File: config.mk
export PLATFORM = asap7
export DESIGN_NAME = lsu
export DESIGN_NICKNAME = d
export VERILOG_FILES = /design/src/rtl/lsu_pkg.sv /design/src/rtl/lsu_align.sv /design/src/rtl/lsu.sv
export SDC_FILE = /design/constraint.sdc
export NUM_CORES = 1
export LEC_CHECK = 0
export ABC_AREA = 1
export BUFFER_PORTS_ARGS = -buffer_cell BUFx2_ASAP7_75t_R
export CAP_MARGIN = 20
export CORE_MARGIN = 1
export CORE_UTILIZATION = 50
export CORNER = TC
export CTS_CLUSTER_SIZE = 20
export DETAILED_ROUTE_END_ITERATION = 12
export PLACE_DENSITY = 0.83
export SLEW_MARGIN = 20
export SYNTH_ARGS = -nofsm -noshare
export SYNTH_HDL_FRONTEND = slang
export SYNTH_SLANG_ARGS = --single-unit
File: constraint.sdc
# times in ps, capacitances in fF
create_clock -name i_Clk -period 480 [get_ports i_Clk]
set_clock_uncertainty 15 [all_clocks]
set_input_delay 24 -clock i_Clk [delete_from_list [all_inputs] [get_ports i_Clk]]
set_output_delay 24 -clock i_Clk [all_outputs]
set_load 10 [all_outputs]
File: src/rtl/lsu_pkg.sv
// Shared definitions for the load/store unit: funct3 access codes, FSM state
// encoding and the default bus timeout.
package lsu_pkg;

    localparam logic [2:0] F3_B  = 3'b000;
    localparam logic [2:0] F3_H  = 3'b001;
    localparam logic [2:0] F3_W  = 3'b010;
    localparam logic [2:0] F3_BU = 3'b100;
    localparam logic [2:0] F3_HU = 3'b101;

    localparam int unsigned TIMEOUT_DEFAULT = 255;

    typedef enum logic [1:0] {
        ST_IDLE = 2'd0,
        ST_REQ  = 2'd1,
        ST_RESP = 2'd2,
        ST_EXC  = 2'd3
    } lsu_state_e;

endpackage

File: src/rtl/lsu_align.sv
// Pure combinational lane logic: store byte enables and replicated write data,
// access legality/alignment checks, and load byte/half extraction with extension.
module lsu_align
    import lsu_pkg::*;
(
    input  logic        is_read,
    input  logic        is_write,
    input  logic [2:0]  funct3,
    input  logic [1:0]  addr_lo,
    input  logic [31:0] store_data,
    output logic [3:0]  be,
    output logic [31:0] wdata,
    output logic        illegal,
    output logic        misaligned,
    input  logic [2:0]  load_funct3,
    input  logic [1:0]  load_addr_lo,
    input  logic [31:0] rdata,
    output logic [31:0] load_data
);

    logic [7:0]  byte_sel;
    logic [15:0] half_sel;

    // NOTE: every output of a combinational block gets a default first, so no path leaves it unassigned and infers a latch.
    always_comb begin
        be    = 4'b1111;
        wdata = store_data;
        if (is_write) begin
            case (funct3[1:0])
                2'b00: begin
                    be    = 4'b0001 << addr_lo;
                    wdata = {4{store_data[7:0]}};
                end
                2'b01: begin
                    be    = addr_lo[1] ? 4'b1100 : 4'b0011;
                    wdata = {2{store_data[15:0]}};
                end
                default: ;
            endcase
        end
    end

    // Stores have no unsigned variants, so any funct3[2] store is illegal.
    assign illegal = (is_read & is_write)
                   | (funct3 == 3'b011)
                   | (funct3[2:1] == 2'b11)
                   | (is_write & funct3[2]);

    assign misaligned = ((funct3[1:0] == 2'b01) & addr_lo[0])
                      | ((funct3 == F3_W) & (addr_lo != 2'b00));

    always_comb begin
        byte_sel = rdata[7:0];
        case (load_addr_lo)
            2'd1:    byte_sel = rdata[15:8];
            2'd2:    byte_sel = rdata[23:16];
            2'd3:    byte_sel = rdata[31:24];
            default: ;
        endcase
        half_sel = load_addr_lo[1] ? rdata[31:16] : rdata[15:0];
    end

    always_comb begin
        load_data = rdata;
        case (load_funct3)
            F3_B:    load_data = {{24{byte_sel[7]}}, byte_sel};
            F3_BU:   load_data = {24'd0, byte_sel};
            F3_H:    load_data = {{16{half_sel[15]}}, half_sel};
            F3_HU:   load_data = {16'd0, half_sel};
            default: ;
        endcase
    end

endmodule

File: src/rtl/lsu.sv
// RV32I load/store unit: one req/ack bus transaction per memory instruction,
// stalling the pipeline until it completes, faults or times out.
module lsu
    import lsu_pkg::*;
#(
    parameter int unsigned TIMEOUT_CYCLES = TIMEOUT_DEFAULT
) (
    input  logic        i_Clk,
    input  logic        i_Rst_n,
    input  logic        i_Valid,
    input  logic        i_MemRead,
    input  logic        i_MemWrite,
    input  logic [2:0]  i_Funct3_3,
    input  logic [31:0] i_ALUResult_32,
    input  logic [31:0] i_StoreData_32,
    output logic        o_Stall,
    output logic        o_MemReq,
    output logic        o_MemWe,
    output logic [31:0] o_MemAddr_32,
    output logic [3:0]  o_MemBe_4,
    output logic [31:0] o_MemWdata_32,
    input  logic        i_MemAck,
    input  logic [31:0] i_MemRdata_32,
    output logic [31:0] o_LoadData_32,
    output logic        o_LoadValid,
    output logic        o_MisalignExc,
    output logic        o_BusErr
);

    lsu_state_e  state, state_next;
    logic [31:0] cnt, cnt_next;
    logic        bus_err_q, bus_err_next;
    logic [31:0] addr_q, wdata_q, load_data_q;
    logic [2:0]  funct3_q;
    logic [3:0]  be_q;
    logic        we_q;

    logic        access, accept, load_done;
    logic [3:0]  be_c;
    logic [31:0] wdata_c, load_ext;
    logic        illegal, misaligned;

    assign access = i_Valid & (i_MemRead | i_MemWrite);

    lsu_align u_align (
        .is_read      (i_MemRead),
        .is_write     (i_MemWrite),
        .funct3       (i_Funct3_3),
        .addr_lo      (i_ALUResult_32[1:0]),
        .store_data   (i_StoreData_32),
        .be           (be_c),
        .wdata        (wdata_c),
        .illegal      (illegal),
        .misaligned   (misaligned),
        .load_funct3  (funct3_q),
        .load_addr_lo (addr_q[1:0]),
        .rdata        (i_MemRdata_32),
        .load_data    (load_ext)
    );

    always_comb begin
        state_next   = state;
        cnt_next     = cnt;
        bus_err_next = bus_err_q;
        accept       = 1'b0;
        load_done    = 1'b0;
        unique case (state)
            ST_IDLE: begin
                if (access) begin
                    if (illegal | misaligned) begin
                        state_next   = ST_EXC;
                        bus_err_next = 1'b0;
                    end else begin
                        state_next = ST_REQ;
                        cnt_next   = '0;
                        accept     = 1'b1;
                    end
                end
            end
            ST_REQ: begin
                if (i_MemAck) begin
                    state_next = ST_RESP;
                    cnt_next   = '0;
                    load_done  = ~we_q;
                end else begin
                    cnt_next = cnt + 32'd1;
                    if ((TIMEOUT_CYCLES != 0) && (cnt + 32'd1 == TIMEOUT_CYCLES)) begin
                        state_next   = ST_EXC;
                        cnt_next     = '0;
                        bus_err_next = 1'b1;
                    end
                end
            end
            ST_RESP: state_next = ST_IDLE;
            ST_EXC:  state_next = ST_IDLE;
        endcase
    end

    // NOTE: sequential state uses non-blocking assignments so every register samples pre-edge values.
    always_ff @(posedge i_Clk or negedge i_Rst_n) begin
        if (!i_Rst_n) begin
            state       <= ST_IDLE;
            cnt         <= '0;
            bus_err_q   <= 1'b0;
            addr_q      <= '0;
            wdata_q     <= '0;
            funct3_q    <= '0;
            be_q        <= '0;
            we_q        <= 1'b0;
            load_data_q <= '0;
        end else begin
            state     <= state_next;
            cnt       <= cnt_next;
            bus_err_q <= bus_err_next;
            if (accept) begin
                addr_q   <= i_ALUResult_32;
                wdata_q  <= wdata_c;
                funct3_q <= i_Funct3_3;
                be_q     <= be_c;
                we_q     <= i_MemWrite;
            end
            if (load_done) begin
                load_data_q <= load_ext;
            end
        end
    end

    // Outputs decode from registered state, so reset clears them asynchronously.
    assign o_MemReq      = (state == ST_REQ);
    assign o_Stall       = ((state == ST_IDLE) & access) | (state == ST_REQ);
    assign o_MemWe       = we_q;
    assign o_MemAddr_32  = {addr_q[31:2], 2'b00};
    assign o_MemBe_4     = be_q;
    assign o_MemWdata_32 = wdata_q;
    assign o_LoadData_32 = load_data_q;
    assign o_LoadValid   = (state == ST_RESP) & ~we_q;
    assign o_MisalignExc = (state == ST_EXC) & ~bus_err_q;
    assign o_BusErr      = (state == ST_EXC) & bus_err_q;

endmodule

File: asap7_excerpts/config.mk
# From asap7/config.mk (excerpt)
# A value set with ?= is a default, which the design's own settings replace.
export DONT_USE_CELLS          = *x1p*_ASAP7* *xp*_ASAP7*
export DONT_USE_CELLS          += SDF* ICG*
export IO_PLACER_H             ?= M4
export IO_PLACER_V             ?= M5
export PLACE_DENSITY ?= 0.60
export MIN_ROUTING_LAYER       ?= M2
export MIN_CLK_ROUTING_LAYER   ?= M4
export MAX_ROUTING_LAYER       ?= M7
File: asap7_excerpts/tech.lef
# From asap7/lef/asap7_tech_1x_201209.lef (excerpt)
LAYER M1
  TYPE ROUTING ;
  DIRECTION VERTICAL ;
  PITCH 0.036 ;
  WIDTH 0.018 ;
END M1
LAYER M2
  TYPE ROUTING ;
  DIRECTION HORIZONTAL ;
  WIDTH 0.018 ;
  PITCH 0.045 0.036 ;
END M2
LAYER M3
  TYPE ROUTING ;
  DIRECTION VERTICAL ;
  PITCH 0.036 ;
  WIDTH 0.018 ;
END M3
LAYER M4
  TYPE ROUTING ;
  DIRECTION HORIZONTAL ;
  PITCH 0.048 ;
  WIDTH 0.024 ;
END M4
LAYER M5
  TYPE ROUTING ;
  DIRECTION VERTICAL ;
  PITCH 0.048 ;
  WIDTH 0.024 ;
END M5
LAYER M6
  TYPE ROUTING ;
  DIRECTION HORIZONTAL ;
  PITCH 0.064 ;
  WIDTH 0.032 ;
END M6
LAYER M7
  TYPE ROUTING ;
  DIRECTION VERTICAL ;
  PITCH 0.064 ;
  WIDTH 0.032 ;
  TYPE ROUTING ;
  DIRECTION VERTICAL ;
END M7
# From asap7/lef/asap7sc7p5t_28_R_1x_220121a.lef (excerpt)
SITE asap7sc7p5t
  CLASS CORE ;
  SIZE 0.054 BY 0.270 ;
END asap7sc7p5t
File: asap7_excerpts/setRC.tcl
# From asap7/setRC.tcl (excerpt)
# kohm/um and fF/um, for estimates until the routed wires are extracted.
set_layer_rc -layer M2 -resistance 4.62311E-02 -capacitance 1.84542E-01
set_layer_rc -layer M3 -resistance 3.63251E-02 -capacitance 1.53955E-01
set_layer_rc -layer M4 -resistance 2.03083E-02 -capacitance 1.89434E-01
set_layer_rc -layer M5 -resistance 1.93005E-02 -capacitance 1.71593E-01
set_layer_rc -layer M6 -resistance 1.18619E-02 -capacitance 1.76146E-01
set_layer_rc -layer M7 -resistance 1.25311E-02 -capacitance 1.47030E-01
set_wire_rc -signal -resistance 3.23151E-02 -capacitance 1.73323E-01
set_wire_rc -clock -resistance 5.13971E-02 -capacitance 1.44549E-01
File: asap7_excerpts/cells.lib
/* Parts of the Liberty data used for synthesis and timing (excerpt, values as in the source). It
   holds, for a selection of cell families, the type with the most total area after synthesis of the
   first run. Some cells of the worst setup path after layout of the first run are included. Some of
   that path's arcs have their delay table, in full. All files have the units and conditions of the
   first. Everything else is left out. */
/* asap7/lib/NLDM/asap7sc7p5t_AO_RVT_TT_nldm_211120.lib.gz */
library (asap7sc7p5t_AO_RVT_TT_nldm_211120) {
  delay_model : table_lookup;
  capacitive_load_unit (1,ff);
  leakage_power_unit : "1pW";
  time_unit : "1ps";
  voltage_unit : "1V";
  nom_temperature : 25;
  nom_voltage : 0.7;
  operating_conditions (PVT_0P7V_25C) {
    process : 1;
    temperature : 25;
    voltage : 0.7;
  }
  cell (AO21x1_ASAP7_75t_R) {
    area : 0.08748;
    leakage_power () {
      value : 121.333;
    }
    pin (Y) {
      direction : output;
      function : "(A1 * A2) + (B)";
    }
    pin (A1) {
      direction : input;
      capacitance : 0.556025;
      rise_capacitance : 0.556025;
      fall_capacitance : 0.547479;
    }
    pin (A2) {
      direction : input;
      capacitance : 0.57002;
      rise_capacitance : 0.57002;
      fall_capacitance : 0.56961;
    }
    pin (B) {
      direction : input;
      capacitance : 0.570737;
      rise_capacitance : 0.56451;
      fall_capacitance : 0.570737;
    }
  }
}
/* asap7/lib/NLDM/asap7sc7p5t_INVBUF_RVT_TT_nldm_220122.lib.gz */
library (asap7sc7p5t_INVBUF_RVT_TT_nldm_211120) {
  lu_table_template (delay_template_7x7_x1) {
    variable_1 : input_net_transition;
    variable_2 : total_output_net_capacitance;
  }
  cell (BUFx3_ASAP7_75t_R) {
    area : 0.08748;
    pin (Y) {
      direction : output;
      function : "A";
      timing () {
        related_pin : "A";
        timing_sense : positive_unate;
        timing_type : combinational;
        cell_rise (delay_template_7x7_x1) {
          index_1 ("5, 10, 20, 40, 80, 160, 320");
          index_2 ("1.44, 2.88, 5.76, 11.52, 23.04, 46.08, 92.16");
          values ( \
            "15.3359, 17.743, 21.9643, 29.8402, 45.2127, 75.7325, 136.685", \
            "17.108, 19.5031, 23.7218, 31.6066, 46.9681, 77.5072, 138.462", \
            "20.3993, 22.7706, 26.961, 34.7612, 50.1283, 80.6707, 141.619", \
            "25.6271, 28.069, 32.3295, 40.228, 55.5787, 85.9752, 146.954", \
            "32.6833, 35.2581, 39.5581, 47.4627, 62.842, 93.3083, 154.336", \
            "41.9449, 44.8229, 49.3642, 57.2867, 72.6131, 103.187, 164.469", \
            "53.6869, 56.99, 62.0785, 70.2437, 85.4655, 115.86, 176.886" \
          );
        }
      }
    }
    pin (A) {
      direction : input;
      capacitance : 0.62959;
      rise_capacitance : 0.62959;
      fall_capacitance : 0.629566;
    }
  }
}
/* asap7/lib/NLDM/asap7sc7p5t_SEQ_RVT_TT_nldm_220123.lib */
library (asap7sc7p5t_SEQ_RVT_TT_nldm_220123) {
  cell (DFFASRHQNx1_ASAP7_75t_R) {
    area : 0.37908;
    leakage_power () {
      value : 288.555;
    }
    pin (QN) {
      direction : output;
      function : "IQN";
    }
    pin (CLK) {
      direction : input;
      capacitance : 0.462899;
      rise_capacitance : 0.462899;
      fall_capacitance : 0.461096;
    }
    pin (D) {
      direction : input;
      capacitance : 0.561679;
      rise_capacitance : 0.561679;
      fall_capacitance : 0.558755;
    }
    pin (RESETN) {
      direction : input;
      capacitance : 0.73979;
      rise_capacitance : 0.73979;
      fall_capacitance : 0.737324;
    }
    pin (SETN) {
      direction : input;
      capacitance : 1.07945;
      rise_capacitance : 1.07724;
      fall_capacitance : 1.07945;
    }
    ff (IQN,IQNN) {
      clear : "!SETN";
      clocked_on : "CLK";
      next_state : "!D";
      preset : "!RESETN";
    }
  }
}
/* asap7/lib/NLDM/asap7sc7p5t_SIMPLE_RVT_TT_nldm_211120.lib.gz */
library (asap7sc7p5t_SIMPLE_RVT_TT_nldm_211120) {
  lu_table_template (delay_template_7x7_x1) {
    variable_1 : input_net_transition;
    variable_2 : total_output_net_capacitance;
  }
  cell (NAND2x1_ASAP7_75t_R) {
    area : 0.08748;
    pin (Y) {
      direction : output;
      function : "(!A) + (!B)";
      timing () {
        related_pin : "B";
        timing_sense : negative_unate;
        timing_type : combinational;
        cell_rise (delay_template_7x7_x1) {
          index_1 ("5, 10, 20, 40, 80, 160, 320");
          index_2 ("0.72, 1.44, 2.88, 5.76, 11.52, 23.04, 46.08");
          values ( \
            "8.419, 11.4826, 17.3441, 28.825, 51.5979, 97.0323, 187.847", \
            "10.162, 13.1686, 19.0423, 30.5922, 53.3917, 98.8044, 189.635", \
            "13.3084, 16.7799, 22.6515, 34.1504, 57.0868, 102.469, 193.251", \
            "17.7759, 22.5123, 29.8862, 41.8162, 64.6018, 110.272, 200.694", \
            "24.1527, 30.6965, 40.686, 55.8825, 79.3889, 124.63, 215.237", \
            "33.4962, 42.2914, 56.0224, 77.1194, 108.249, 155.287, 246.146", \
            "47.5216, 58.9688, 78.0247, 106.629, 149.89, 212.137, 307.112" \
          );
        }
      }
    }
    pin (A) {
      direction : input;
      capacitance : 0.990183;
      rise_capacitance : 0.990183;
      fall_capacitance : 0.953971;
    }
    pin (B) {
      direction : input;
      capacitance : 0.990331;
      rise_capacitance : 0.988843;
      fall_capacitance : 0.990331;
    }
  }
  cell (NOR2x1_ASAP7_75t_R) {
    area : 0.08748;
    leakage_power () {
      value : 82.0628;
    }
    pin (Y) {
      direction : output;
      function : "(!A * !B)";
    }
    pin (A) {
      direction : input;
      capacitance : 1.00136;
      rise_capacitance : 0.963743;
      fall_capacitance : 1.00136;
    }
    pin (B) {
      direction : input;
      capacitance : 1.01718;
      rise_capacitance : 1.01718;
      fall_capacitance : 1.01471;
    }
  }
}
== Use of the excerpt's cells after synthesis of the first run ==
{| class="wikitable"
|+ Instances and area
! cell type !! count !! area of all instances (um^2)
|-
| DFFASRHQNx1 || 139 || 52.692
|-
| NOR2x1 || 139 || 12.160
|-
| AO21x1 || 103 || 9.010
|-
| NAND2x1 || 97 || 8.486
|-
| other types (30) || 513 || 43.857
|-
| all cells || 991 || 126.204
|}

== Cell delays on the worst setup path of the routed design of the first run ==
With extracted wires. A load is pins plus wire; the timer also models wire resistance, so a delay can differ from the table's value at that load.

* Path type: register to register
* Launch clock arrival: 84.7 ps

{| class="wikitable"
|+ Arcs
! cell type !! pins !! transitions !! wire delay to the input (ps) !! input slew (ps) !! load capacitance (fF) !! arc delay (ps) !! output arrival (ps)
|-
| DFFASRHQNx1 || CLK->QN || rise->rise || 0.0 || 17.3 || 6.31 || 85.3 || 170.0
|-
| NOR2x2 || A->Y || rise->fall || 0.4 || 69.6 || 7.76 || 39.2 || 209.6
|-
| NAND2x2 || B->Y || fall->rise || 0.7 || 44.8 || 3.09 || 24.1 || 234.4
|-
| NOR2x2 || A->Y || rise->fall || 0.3 || 26.3 || 7.99 || 26.6 || 261.2
|-
| NAND2x2 || A->Y || fall->rise || 0.7 || 36.2 || 5.28 || 29.3 || 291.2
|-
| INVx3 || A->Y || rise->fall || 0.9 || 35.0 || 4.23 || 15.9 || 307.9
|-
| NAND2x1 || B->Y || fall->rise || 0.3 || 18.7 || 2.52 || 20.5 || 328.7
|-
| NAND2x1 || B->Y || rise->fall || 0.4 || 31.8 || 2.24 || 18.4 || 347.5
|-
| NAND2x1 || B->Y || fall->rise || 0.2 || 23.9 || 2.62 || 22.8 || 370.5
|-
| NAND2x1 || B->Y || rise->fall || 0.4 || 32.4 || 1.31 || 14.8 || 385.7
|-
| NOR2x1 || A->Y || fall->rise || 0.1 || 17.1 || 1.11 || 14.4 || 400.2
|-
| NAND2x1 || A->Y || rise->fall || 0.1 || 15.0 || 1.25 || 11.4 || 411.7
|-
| OAI21x1 || A1->Y || fall->rise || 0.1 || 12.9 || 1.41 || 15.5 || 427.4
|-
| BUFx3 || A->Y || rise->rise || 0.1 || 20.2 || 18.60 || 40.5 || 468.0
|-
| AND2x2 || B->Y || rise->rise || 1.3 || 64.5 || 0.71 || 31.5 || 500.7
|}

* Arrival: 500.8 ps
* Required time: 530.2 ps
* Path slack: 29.4 ps

==> results_dict.tcl, run 1 <==
set metrics [dict create \
    post_synth_instance_area_um2 126.2 \
    grt_pass1_wl_um 5486 \
    vias 11905 \
    postSynthCellCount 991 \
    largest_fanout_of_any_net_on_the_critical_path 17 \
    layout-area-overhead-vs-synth_pct 42.70 \
    synthSimpleGateAreaFrac_pct 23.83 \
    hpwlAfterDp_um 2111 \
    crit_slowest_cell "DFFASRHQNx1" \
    postCtsSetupRepairBufs 0 \
    worst_setup_path_end_kind "register" \
    antenna_cells 0 \
    cts_num_sinks 139 \
    layout.cells.most_common "BUFx2" \
    yosys_warnings 1 \
    worst_slew_pin_slew_ps 205.5 \
    drive_gt1_share_pct 43.25 \
    globalRoutem2Util_pct 27.31 \
    clkSlewWorstSetupHoldPaths_ps 17 \
    gp_routability_congestion 0.5968 \
    final_design_area_no_fill_um2 180.1 \
    buffer_ports.inserted 208 \
    worstHoldPathType "in -> reg" \
    row_count 58 \
    maxSlewHeadroom_pct 35.79 \
    detail_route.iter0.violations 359 \
    critical_path_required_time_ps 530 \
    flop_and_latch_count_out_of_synthesis 139 \
    num_io_pins 211 \
    wirelength_um 3903 \
    maxSlewViolCount 0 \
    most-common-layout-cells "564 x BUFx2, 175 x INVx1, 139 x NOR2x1, 139 x DFFASRHQNx1, 139 x TIEHIx1" \
    rsz_0062_raised_after_global_routing "false" \
    drc_errors 0 \
    cpLargestDelayFamily "simple AND/OR/NAND/NOR gates" \
    floorplan.initialDensity_pct 50.94 \
    final.hold.worst_slack_ps 0.6872 \
    die_area_um2 319.9 \
    critPathKind "reg -> reg" \
    power.ir.vdd_worst_mv 7.937 \
    detail_route.wl_per_cell_um 2.189 \
    cts_tree "built" \
    finalNetCount 1759 \
    total_leakage_power_uw 0.1318 \
    cts_inserted_buffers 17 \
    post_synthesis_adder_cell_area_fraction_pct 0 \
    critical_path.cell_chain "NOR2x2 > NAND2x2 > NOR2x2 > NAND2x2 > INVx3 > NAND2x1 > NAND2x1 > NAND2x1 > NAND2x1 > NOR2x1 > NAND2x1 > OAI21x1 > BUFx3 > AND2x2" \
    synth_comb_area_leader "simple AND/OR/NAND/NOR gates" \
    ys_types 34 \
    cp_num_buf_inv 2 \
    drt-pass1-iter-count 4 \
    power_density_cells_mw_per_mm2 13970 \
    area_fraction_in_compound_gates_after_synthesis_pct 22.49 \
    finalSetupViolations 0 \
    global_route.peak_usage_layer "M3" \
    total_congestion_overflow 0 \
    synthesis.area_per_instance_um2 0.1274 \
    critPathMostFrequentCell "NAND2x1" \
    timing.final.crit_period_ps 450.6 \
    crit_arrival_ps 501 \
    dieWidth_um 17.89 \
    seq_area_frac_synth_pct 41.75 \
    final_antenna_net_count 0 \
    run_status "finished, final reports clean" \
    critical-path-max-stage-delay_ps 85 \
    route.detailed.vias_per_inst 6.677 \
    die_y_um 17.89 \
    global_route.usage.m4_pct 4.906 \
    max_cap_viol_count 0 \
    grt_start_max_net_pins 116 \
    timing.fmax_mhz 2219 \
    synth-xor-area-share_pct 1.144 \
    cts_buffer_depth 2 \
    fillers 945 \
    post_cts_resized 0 \
    insertion_delay_ps 85 \
    root_buffer "BUFx4" \
    setup_total_negative_slack_ps 0 \
    cts_htree_levels 4 \
    dpl-instance-area_um2 146.5 \
    m3_usage_pct 28.81 \
    number_of_global_route_vias_before_repair 10821 \
    groute.usage.overall_pct 13.29 \
    critical_path.startpoint_type "register" \
    core_region_area_um2 247.8 \
    timing.final.crit_share_pct 93.88 \
    finalHoldViolations 0 \
]
-- logic make-up (layout without fill, tap and decap cells) --
family	Yosys count	count (layout)
and+or+nand+nor	330	330
AOI/OAI and AO/OA	258	258
buffers and inverters	253	790
DFF	139	139
xor gates and xnor gates	9	9
other	2	141
-- what timing repair did --
| action | in CTS | in global routing |
|---|---|---|
| endpoints found under the setup margin | 0 | 0 |
| endpoints found under the hold margin | 136 | 60 |
| hold buffers | 287 | 70 |
-- cells in the mapped netlist (all sizes together) --
| cell type | number | area share, % |
|---|---|---|
| INV | 179 | 6.3 |
| NOR2 | 143 | 10 |
| DFFASRHQN | 139 | 42 |
| NAND2 | 105 | 7.6 |
| AO21 | 103 | 7.1 |
| BUF | 74 | 4.4 |
| OAI21 | 46 | 4.3 |
| AND2 | 33 | 2.3 |
| AOI22 | 27 | 3.1 |
| OA21 | 21 | 1.7 |
| AOI21 | 20 | 1.8 |
| OR2 | 18 | 1.2 |
| AO221 | 16 | 1.8 |
| AND3 | 13 | 0.90 |
| OR3 | 11 | 0.76 |
| OA211 | 9 | 0.83 |
| AO22 | 8 | 0.83 |
| XOR2 | 8 | 1.0 |
| NAND3 | 5 | 0.64 |
| AO32 | 3 | 0.28 |
| OA22 | 3 | 0.35 |
| AND4 | 1 | 0.081 |
| AO31 | 1 | 0.18 |
| NOR3 | 1 | 0.13 |
| OAI22 | 1 | 0.12 |
| TIEHI | 1 | 0.035 |
| TIELO | 1 | 0.035 |
| XNOR2 | 1 | 0.13 |
-- registers in the layout, summed over array words and instances, names as in the netlist --
name and cells:
o_MemBe_4 4, state 2, o_LoadData_32 32, addr_q 32, bus_err_q 1, funct3_q 3
o_MemWdata_32 32, cnt 32, o_MemWe 1
-- power breakdown --
| group | total, uW | internal, uW | switching, uW |
|---|---|---|---|
| Clock | 347 | 169 | 178 |
| Sequential | 700 | 551 | 149 |
| Combinational | 1470 | 517 | 952 |
| Total | 2520 | 1240 | 1280 |
-- layer usage --
| metal | routed length [um] | vias up | share of wire [%] |
|---|---|---|---|
| M4 | 560 | 232 | 14 |
| M6 | 0 | 0 | 0 |
| M1 | - | 4291 | - |
| M2 | 1066 | 6102 | 27 |
| M7 | 0 | - | 0 |
| M3 | 2042 | 1280 | 52 |
| M5 | 233 | 0 | 6.0 |
-- stage by stage --
step | utilization, % | worst slack, ps | power [uW] | std cells
final | 72.68 | 29.37 | 2515 | 1783
after global routing | 72.68 | 13.75 | 2567 | 1783
after detailed placement | 59.12 | 44.62 | 1974 | 1392
after global placement | 59.12 | 53.36 | 1963 | 1392
after floorplan | - | 84.86 | 1777 | 1130
after CTS | 70.27 | 35.48 | 2439 | 1711
-- cell type report --
| class | count | area, um^2 | share of cell area, % |
|---|---|---|---|
| clock buffers | 17 | 3.368 | 1.870 |
| clock inverters | 15 | 3.339 | 1.854 |
| tie cells | 141 | 6.167 | 3.425 |
| multi-input cells | 597 | 59.91 | 33.27 |
| inverters | 179 | 7.917 | 4.396 |
| repair buffers | 579 | 43.32 | 24.05 |
| well taps | 116 | 3.383 | 1.878 |
| flip-flops and latches | 139 | 52.69 | 29.26 |
-- final timing paths --
check	to	slack (ps)	startpoint	cells past startpoint
worst max-delay path	state[1]	29	cnt[0]	14
worst min-delay path	state[0]	0.7	i_Valid	5
worst max register to register	state[1]	29	cnt[0]	14
worst min register to register	o_LoadData_32[12]	43	o_LoadData_32[12]	1
max in group asynchronous	o_LoadData_32[21]	349	i_Rst_n	7
min in group asynchronous	addr_q[31]	5	i_Rst_n	6
-- tightest hold or removal path, stage by stage --
cell    delay [ps]
BUFx2           15
OA21x2          17
AND3x1          20
AO21x1          20
BUFx2           17
Power figures use the tool's default switching activity.
==> run 2: changes to the inputs <==
--- a/config.mk
+++ b/config.mk
@@ -6,14 +6,14 @@
 export NUM_CORES = 1
 export LEC_CHECK = 0
 export ABC_AREA = 1
-export BUFFER_PORTS_ARGS = -buffer_cell BUFx2_ASAP7_75t_R
 export CAP_MARGIN = 20
 export CORE_MARGIN = 1
 export CORE_UTILIZATION = 50
 export CORNER = TC
 export CTS_CLUSTER_SIZE = 20
 export DETAILED_ROUTE_END_ITERATION = 12
-export PLACE_DENSITY = 0.83
+export DONT_BUFFER_PORTS = 1
+export PLACE_DENSITY = 0.76
 export SLEW_MARGIN = 20
 export SYNTH_ARGS = -nofsm -noshare
 export SYNTH_HDL_FRONTEND = slang
==> run 2 against run 1 <==
Against the previous run: the flow now finishes with violations (hold timing); combinational power down 3%; global-route usage down 1.9 points; sequential share of layout area up 1.4 points; total power down 1.5%; worst hold slack worse by 1.2 ps; via count down 4.2%; register-to-register slack better by 14 ps; largest power group unchanged.
==> results_dict.tcl, run 2 (synthesis gave the netlist of run 1 again) <==
set metrics [dict create \
    run_status "finished with violations" \
    violated_checks "hold timing" \
    clkSlewWorstSetupHoldPaths_ps 21 \
    gp_routability_congestion 0.5914 \
    wl_m2_um 1086 \
    route.detailed.vias_per_inst 6.791 \
    cts_buffer_depth 2 \
    final_antenna_net_count 0 \
    crit_slowest_cell "DFFASRHQNx1" \
    floorplan.initialDensity_pct 50.94 \
    cts_inserted_buffers 17 \
    antenna_cells 0 \
    wirelength_um 3646 \
    timing.final.crit_period_ps 436.8 \
    power.ir.vdd_worst_mv 7.323 \
    finalHoldViolations 1 \
    switching_power_uw 1251 \
    insertion_delay_ps 85 \
    total_congestion_overflow 0 \
    setup_total_negative_slack_ps 0 \
    dieWidth_um 17.89 \
    total_leakage_power_uw 0.1250 \
    cts_htree_levels 4 \
    worstHoldPathType "in -> reg" \
    dpl-instance-area_um2 131.2 \
    power.sequential.fraction_pct 28.2 \
    vias 11402 \
    hpwlAfterDp_um 2039 \
    cts_num_sinks 139 \
    cts_tree "built" \
    critical_path.cell_chain "NOR2x2 > NAND2x2 > NOR2x1 > NAND3x1 > NAND2x1 > AND2x2 > NAND2x1 > NOR2x1 > NAND2x1 > OAI21x1 > BUFx3 > OAI21x1" \
    rsz_0062_raised_after_global_routing "false" \
    postCtsSetupRepairBufs 0 \
    detail_route.iter0.violations 393 \
    final.hold.worst_slack_ps -0.5378 \
    drive_gt1_share_pct 39.48 \
    final_design_area_no_fill_um2 172.0 \
    m4WireLength_um 535 \
    pwr-share-comb_pct 57.7 \
    finalSetupViolations 0 \
    die_area_um2 319.9 \
    buffer_ports.inserted 0 \
    critical-path-max-stage-delay_ps 83 \
    ff2ff_path_depth 12 \
    num_io_pins 211 \
    finalPower_uw 2477 \
    layout.cells.most_common "BUFx2" \
    maxSlewHeadroom_pct 33.20 \
    timing.hold.worst_path_depth 5 \
    largest_fanout_of_any_net_on_the_critical_path 18 \
    critPathKind "reg -> reg" \
    critical_path.startpoint_type "register" \
    route.m3.wl_um 1859 \
    power_density_cells_mw_per_mm2 14400 \
    maxSlewViolCount 0 \
    row_count 58 \
    power_report.internal_total_uw 1226 \
    core_region_area_um2 247.8 \
    fillers 1004 \
    most-common-layout-cells "460 x BUFx2, 175 x INVx1, 139 x NOR2x1, 139 x DFFASRHQNx1, 139 x TIEHIx1" \
    worst_setup_path_end_kind "register" \
    layout-area-overhead-vs-synth_pct 36.29 \
    drt-pass1-iter-count 4 \
    root_buffer "BUFx4" \
    max_cap_viol_count 0 \
    cts_hold_buf 245 \
    number_of_global_route_vias_before_repair 9266 \
    timing.final.crit_share_pct 91.01 \
    die_y_um 17.89 \
    detail_route.wl_per_cell_um 2.172 \
    critPathMostFrequentCell "NAND2x1" \
    crit_arrival_ps 484 \
    finalNetCount 1655 \
    power.switching_fraction_pct 50.49 \
    worst_slew_pin_slew_ps 213.8 \
    timing.fmax_mhz 2289 \
    groute.usage.overall_pct 11.35 \
    grt_start_max_net_pins 140 \
    critical_path_required_time_ps 527 \
    power_frac_clock_pct 14.1 \
    grt_pass1_wl_um 4733 \
    drc_errors 0 \
]
==> run 2: changes by cell type in the layout (fill, tap and decap cells not counted), moves of 2 or more <==
| cell | delta |
|---|---|
| BUFx2 | -104 |
| BUFx8 | +3 |
| INVx3 | -2 |
| INVx4 | +3 |
| INVx5 | -2 |
==> run 2: power by group through the flow <==
stage               clock, uW  sequential (uW)  combinational [uW]
finish                    348              699                1430
global route              361              706                1470
CTS                       346              687                1290
detailed placement          0              692                1130
global placement            0              692                1120
floorplan                   0              669                1110
==> run 2: final timing paths <==
check	slack [ps]	endpoint	from
hold reg to reg	43	o_MemBe_4[1]	o_MemBe_4[1]
setup reg to reg	43	cnt[7]	cnt[0]
setup / recovery	43	cnt[7]	cnt[0]
hold / removal	-0.5	o_MemWdata_32[11]	i_StoreData_32[11]
max in group asynchronous	294	o_LoadData_32[21]	i_Rst_n
min in group asynchronous	8	o_MemWdata_32[5]	i_Rst_n
==> run 2: worst max-delay path, delay by kind of cell, from the launching register on <==
family,cells,cell delay (ps)
flip-flops,1,83
buffers and inverters,1,41
AND/OR/NAND/NOR,9,232
AO/OA/AOI/OAI,2,33
==> run 2: layer usage <==
layer | part of all wire [%] | GRT usage, % | vias to the layer above
M4 | 15 | 5.673 | 185
M5 | 4.4 | 2.127 | 2
M3 | 51 | 23.20 | 1155
M2 | 30 | 24.69 | 5977
M7 | 0 | 0 | -
M6 | 0.082 | 0 | 0
M1 | - | - | 4083
==> run 2: final cells by class <==
cell class	instances	area, um^2	area share, %
Timing Repair Buffer	475	35.49	20.63
Clock buffer	19	3.747	2.179
Tap cell	116	3.383	1.967
Sequential cell	139	52.69	30.63
Inverter	179	7.917	4.603
Clock inverter	13	2.697	1.568
Multi-Input combinational cell	597	59.91	34.83
Tie cell	141	6.167	3.586
==> run 2: metrics by stage <==
step                      cells  setup slack (ps)  util (%)
after global placement     1184             52.32     52.97
after CTS                  1461             48.30     62.86
after floorplan            1130             84.86         -
after detailed placement   1184             47.93     52.97
final                      1679             43.15     69.42
after global routing       1679             25.02     69.42
==> run 3: changes to the inputs <==
--- a/config.mk
+++ b/config.mk
@@ -5,8 +5,6 @@
 export SDC_FILE = /design/constraint.sdc
 export NUM_CORES = 1
 export LEC_CHECK = 0
-export ABC_AREA = 1
-export CAP_MARGIN = 20
 export CORE_MARGIN = 1
 export CORE_UTILIZATION = 50
 export CORNER = TC
==> run 3 against run 2 <==
Against the previous run: the run now ends clean; worst hold slack gained 1.9 ps; setup slack got worse by 24 ps; die area down 7.4%; clock-buffer cell count rose by 3; largest cell class is now sequential cells; utilization decreased by 0.82 points; highest routed layer is now M7; final cell count fell by 11%; non-clock buffer count fell by 46.
==> results_dict.tcl, run 3 <==
set metrics [dict create \
    run_status "finished, final reports clean" \
    total_leakage_power_uw 0.1246 \
    crit_slowest_cell "DFFASRHQNx1" \
    worst_setup_path_end_kind "register" \
    layout-area-overhead-vs-synth_pct 35.95 \
    most-common-layout-cells "402 x BUFx2, 139 x INVx1, 139 x DFFASRHQNx1, 139 x TIEHIx1, 92 x AO21x1" \
    clkSlewWorstSetupHoldPaths_ps 16 \
    number_of_global_route_vias_before_repair 8442 \
    rsz_0062_raised_after_global_routing "false" \
    critical_path_required_time_ps 541 \
    vias 10398 \
    ff2ff_path_depth 9 \
    dieWidth_um 17.22 \
    timing.final.crit_share_pct 95.92 \
    timing.final.crit_period_ps 460.4 \
    finalHoldViolations 0 \
    synthesis.area_per_instance_um2 0.1356 \
    grt_start_max_net_pins 140 \
    worst_slew_pin_slew_ps 184.1 \
    detail_route.wl_per_cell_um 2.153 \
    cpLargestDelayFamily "simple AND/OR/NAND/NOR gates" \
    synth.top_cell.area_share_pct 45.52 \
    antenna_cells 0 \
    detail_route.iter0.violations 199 \
    finalNetCount 1467 \
    maxSlewHeadroom_pct 42.46 \
    synth_area_leaders "DFFASRHQNx1 46%, AO21x1 7.0%, INVx1 5.3%" \
    worstHoldPathType "in -> reg" \
    route.m3.wl_um 1606 \
    cts_inserted_buffers 17 \
    num_io_pins 211 \
    cts_num_sinks 139 \
    flop_and_latch_count_out_of_synthesis 139 \
    gp_routability_congestion 0.5740 \
    post_synth_instance_area_um2 115.8 \
    seq_area_frac_synth_pct 45.52 \
    postLayoutCoreUtil_pct 68.59 \
    grt_pass1_wl_um 4361 \
    critical-path-max-stage-delay_ps 84 \
    core_region_area_um2 229.4 \
    insertion_delay_ps 84 \
    critPathKind "reg -> reg" \
    ff2ff_setup_slack_ps 20 \
    route.detailed.vias_per_inst 6.993 \
    yosys_most_used_dff "DFFASRHQNx1" \
    postCtsSetupRepairBufs 0 \
    cts_htree_levels 4 \
    die_y_um 17.22 \
    finalSetupViolations 0 \
    total_congestion_overflow 0 \
    drive_gt1_share_pct 44.22 \
    row_count 56 \
    instance_count_on_the_critical_path 9 \
    netlist_top_cells_count "139 x DFFASRHQNx1, 139 x INVx1, 92 x AO21x1, 74 x BUFx2, 62 x AND2x2" \
    layout.cells.most_common "BUFx2" \
    max_cap_viol_count 0 \
    final_antenna_net_count 0 \
    buffer_ports.inserted 0 \
    groute.usage.overall_pct 11.18 \
    postSynthCellCount 854 \
    power.ir.vdd_worst_mv 7.360 \
    crit_arrival_ps 522 \
    synth_area_leader_cell "DFFASRHQNx1" \
    die_area_um2 296.4 \
    crit_path_end "cnt[1]" \
    topRoutingLayerUsed "M7" \
    timing.fmax_mhz 2172 \
    root_buffer "BUFx4" \
    rr_startpoint "cnt[5]" \
    critical_path.cell_chain "OR4x1 > BUFx3 > OR5x1 > NOR2x1 > XNOR2x2 > AND5x2 > AND4x2 > NOR2x2 > AO221x1" \
    cp_num_buf_inv 1 \
    ys_types 35 \
    wl_m2_um 953 \
    m4WireLength_um 430 \
    cts_buffer_depth 2 \
    critical_path.startpoint_type "register" \
    cts_tree "built" \
    largest_fanout_of_any_net_on_the_critical_path 7 \
    timing.hold.worst_path_depth 6 \
    power_density_cells_mw_per_mm2 13510 \
    drt-pass1-iter-count 4 \
    maxSlewViolCount 0 \
    setup_total_negative_slack_ps 0 \
    wirelength_um 3201 \
    asyncSetResetFlopFracSynth_pct 100.0 \
    crit-reg2reg-capture "cnt[1]" \
    hpwlAfterDp_um 1815 \
    drc_errors 0 \
    setup.worst_path.start "cnt[5]" \
    yosys_warnings 1 \
    floorplan.initialDensity_pct 50.46 \
]
## run 3: cell types whose count changed in the layout (fill, tap and decap cells not counted), moves of 16 or more
cell | previous run | this run
AND2x2 | 32 | 62
BUFx2 | 460 | 402
INVx1 | 175 | 139
NAND2x1 | 97 | 50
NOR2x1 | 139 | 15
OA211x2 | 9 | 34
OAI21x1 | 46 | 23
OR3x1 | 11 | 36
OR4x1 | 0 | 16
## run 3: worst min path at each step
| stage | from | to | slack (ps) |
|---|---|---|---|
| after floorplan | i_Rst_n | addr_q[0] | -12 |
| after global placement | i_Rst_n | o_MemWdata_32[0] | -7 |
| after detailed placement | i_Rst_n | o_MemWdata_32[0] | -7 |
| after CTS | i_StoreData_32[21] | o_MemWdata_32[21] | -55 |
| after global routing | i_MemRdata_32[21] | o_LoadData_32[21] | -3 |
| final | i_MemRdata_32[9] | o_LoadData_32[9] | 1 |
## run 3: stage by stage
| stage | setup slack [ps] | cell area [um^2] | total power [uW] | cells | hold WS [ps] |
|---|---|---|---|---|---|
| 5_1_grt | 10.49 | 157.4 | 2175 | 1487 | -3.240 |
| 4_1_cts | 12.10 | 143.0 | 2010 | 1300 | -54.59 |
| 2_1_floorplan | 57.33 | 121.8 | 1505 | 993 | -12.16 |
| 3_3_place_gp | 22.35 | 121.5 | 1525 | 1050 | -6.781 |
| 6_report | 19.59 | 157.4 | 2126 | 1487 | 1.371 |
| 3_5_place_dp | 16.08 | 121.5 | 1530 | 1050 | -7.299 |
## run 3: what timing repair did
action | in CTS | in global routing
setup endpoints to repair | 0 | 1
endpoints found under the hold margin | 251 | 109
hold buffers | 218 | 185
## run 3: layout make-up
class	instances	area [um^2]
Timing Repair Buffer	429	32.73
Tap cell	112	3.266
Clock inverter	10	1.181
Sequential cell	139	52.69
Fill cell	951	72.05
Clock buffer	22	4.228
Inverter	139	6.080
Tie cell	141	6.167
Multi-Input combinational cell	495	51.03
## run 3: layer usage
| metal | GRT usage, % | vias up |
|---|---|---|
| M4 | 3.608 | 215 |
| M5 | 4.410 | 2 |
| M2 | 24.80 | 5442 |
| M7 | 0 | - |
| M1 | - | 3704 |
| M3 | 22.28 | 1033 |
| M6 | 0 | 2 |
## run 3: worst min-delay path: stages
cell and delay (ps):
BUFx2 16, BUFx2 20, AOI22x1 9, BUFx2 18, AOI22x1 9, BUFx2 19
## run 3: kinds of logic (layout without fill, tap and decap cells)
group / Yosys count / in the layout / share of synthesized area (%)
compound gates: 242 / 242 / 23.34
flops: 139 / 139 / 45.52
simple gates: 243 / 243 / 19.35
other cells: 2 / 141 / 0.07557
xor+xnor: 10 / 10 / 1.385
buf+inv: 218 / 600 / 10.34
## run 3: power by group
group | internal (uW) | leakage, uW | switching, uW
Clock | 192 | 0.00743 | 149
Combinational | 371 | 0.0939 | 821
Sequential | 503 | 0.0233 | 90.1
Total | 1070 | 0.125 | 1060
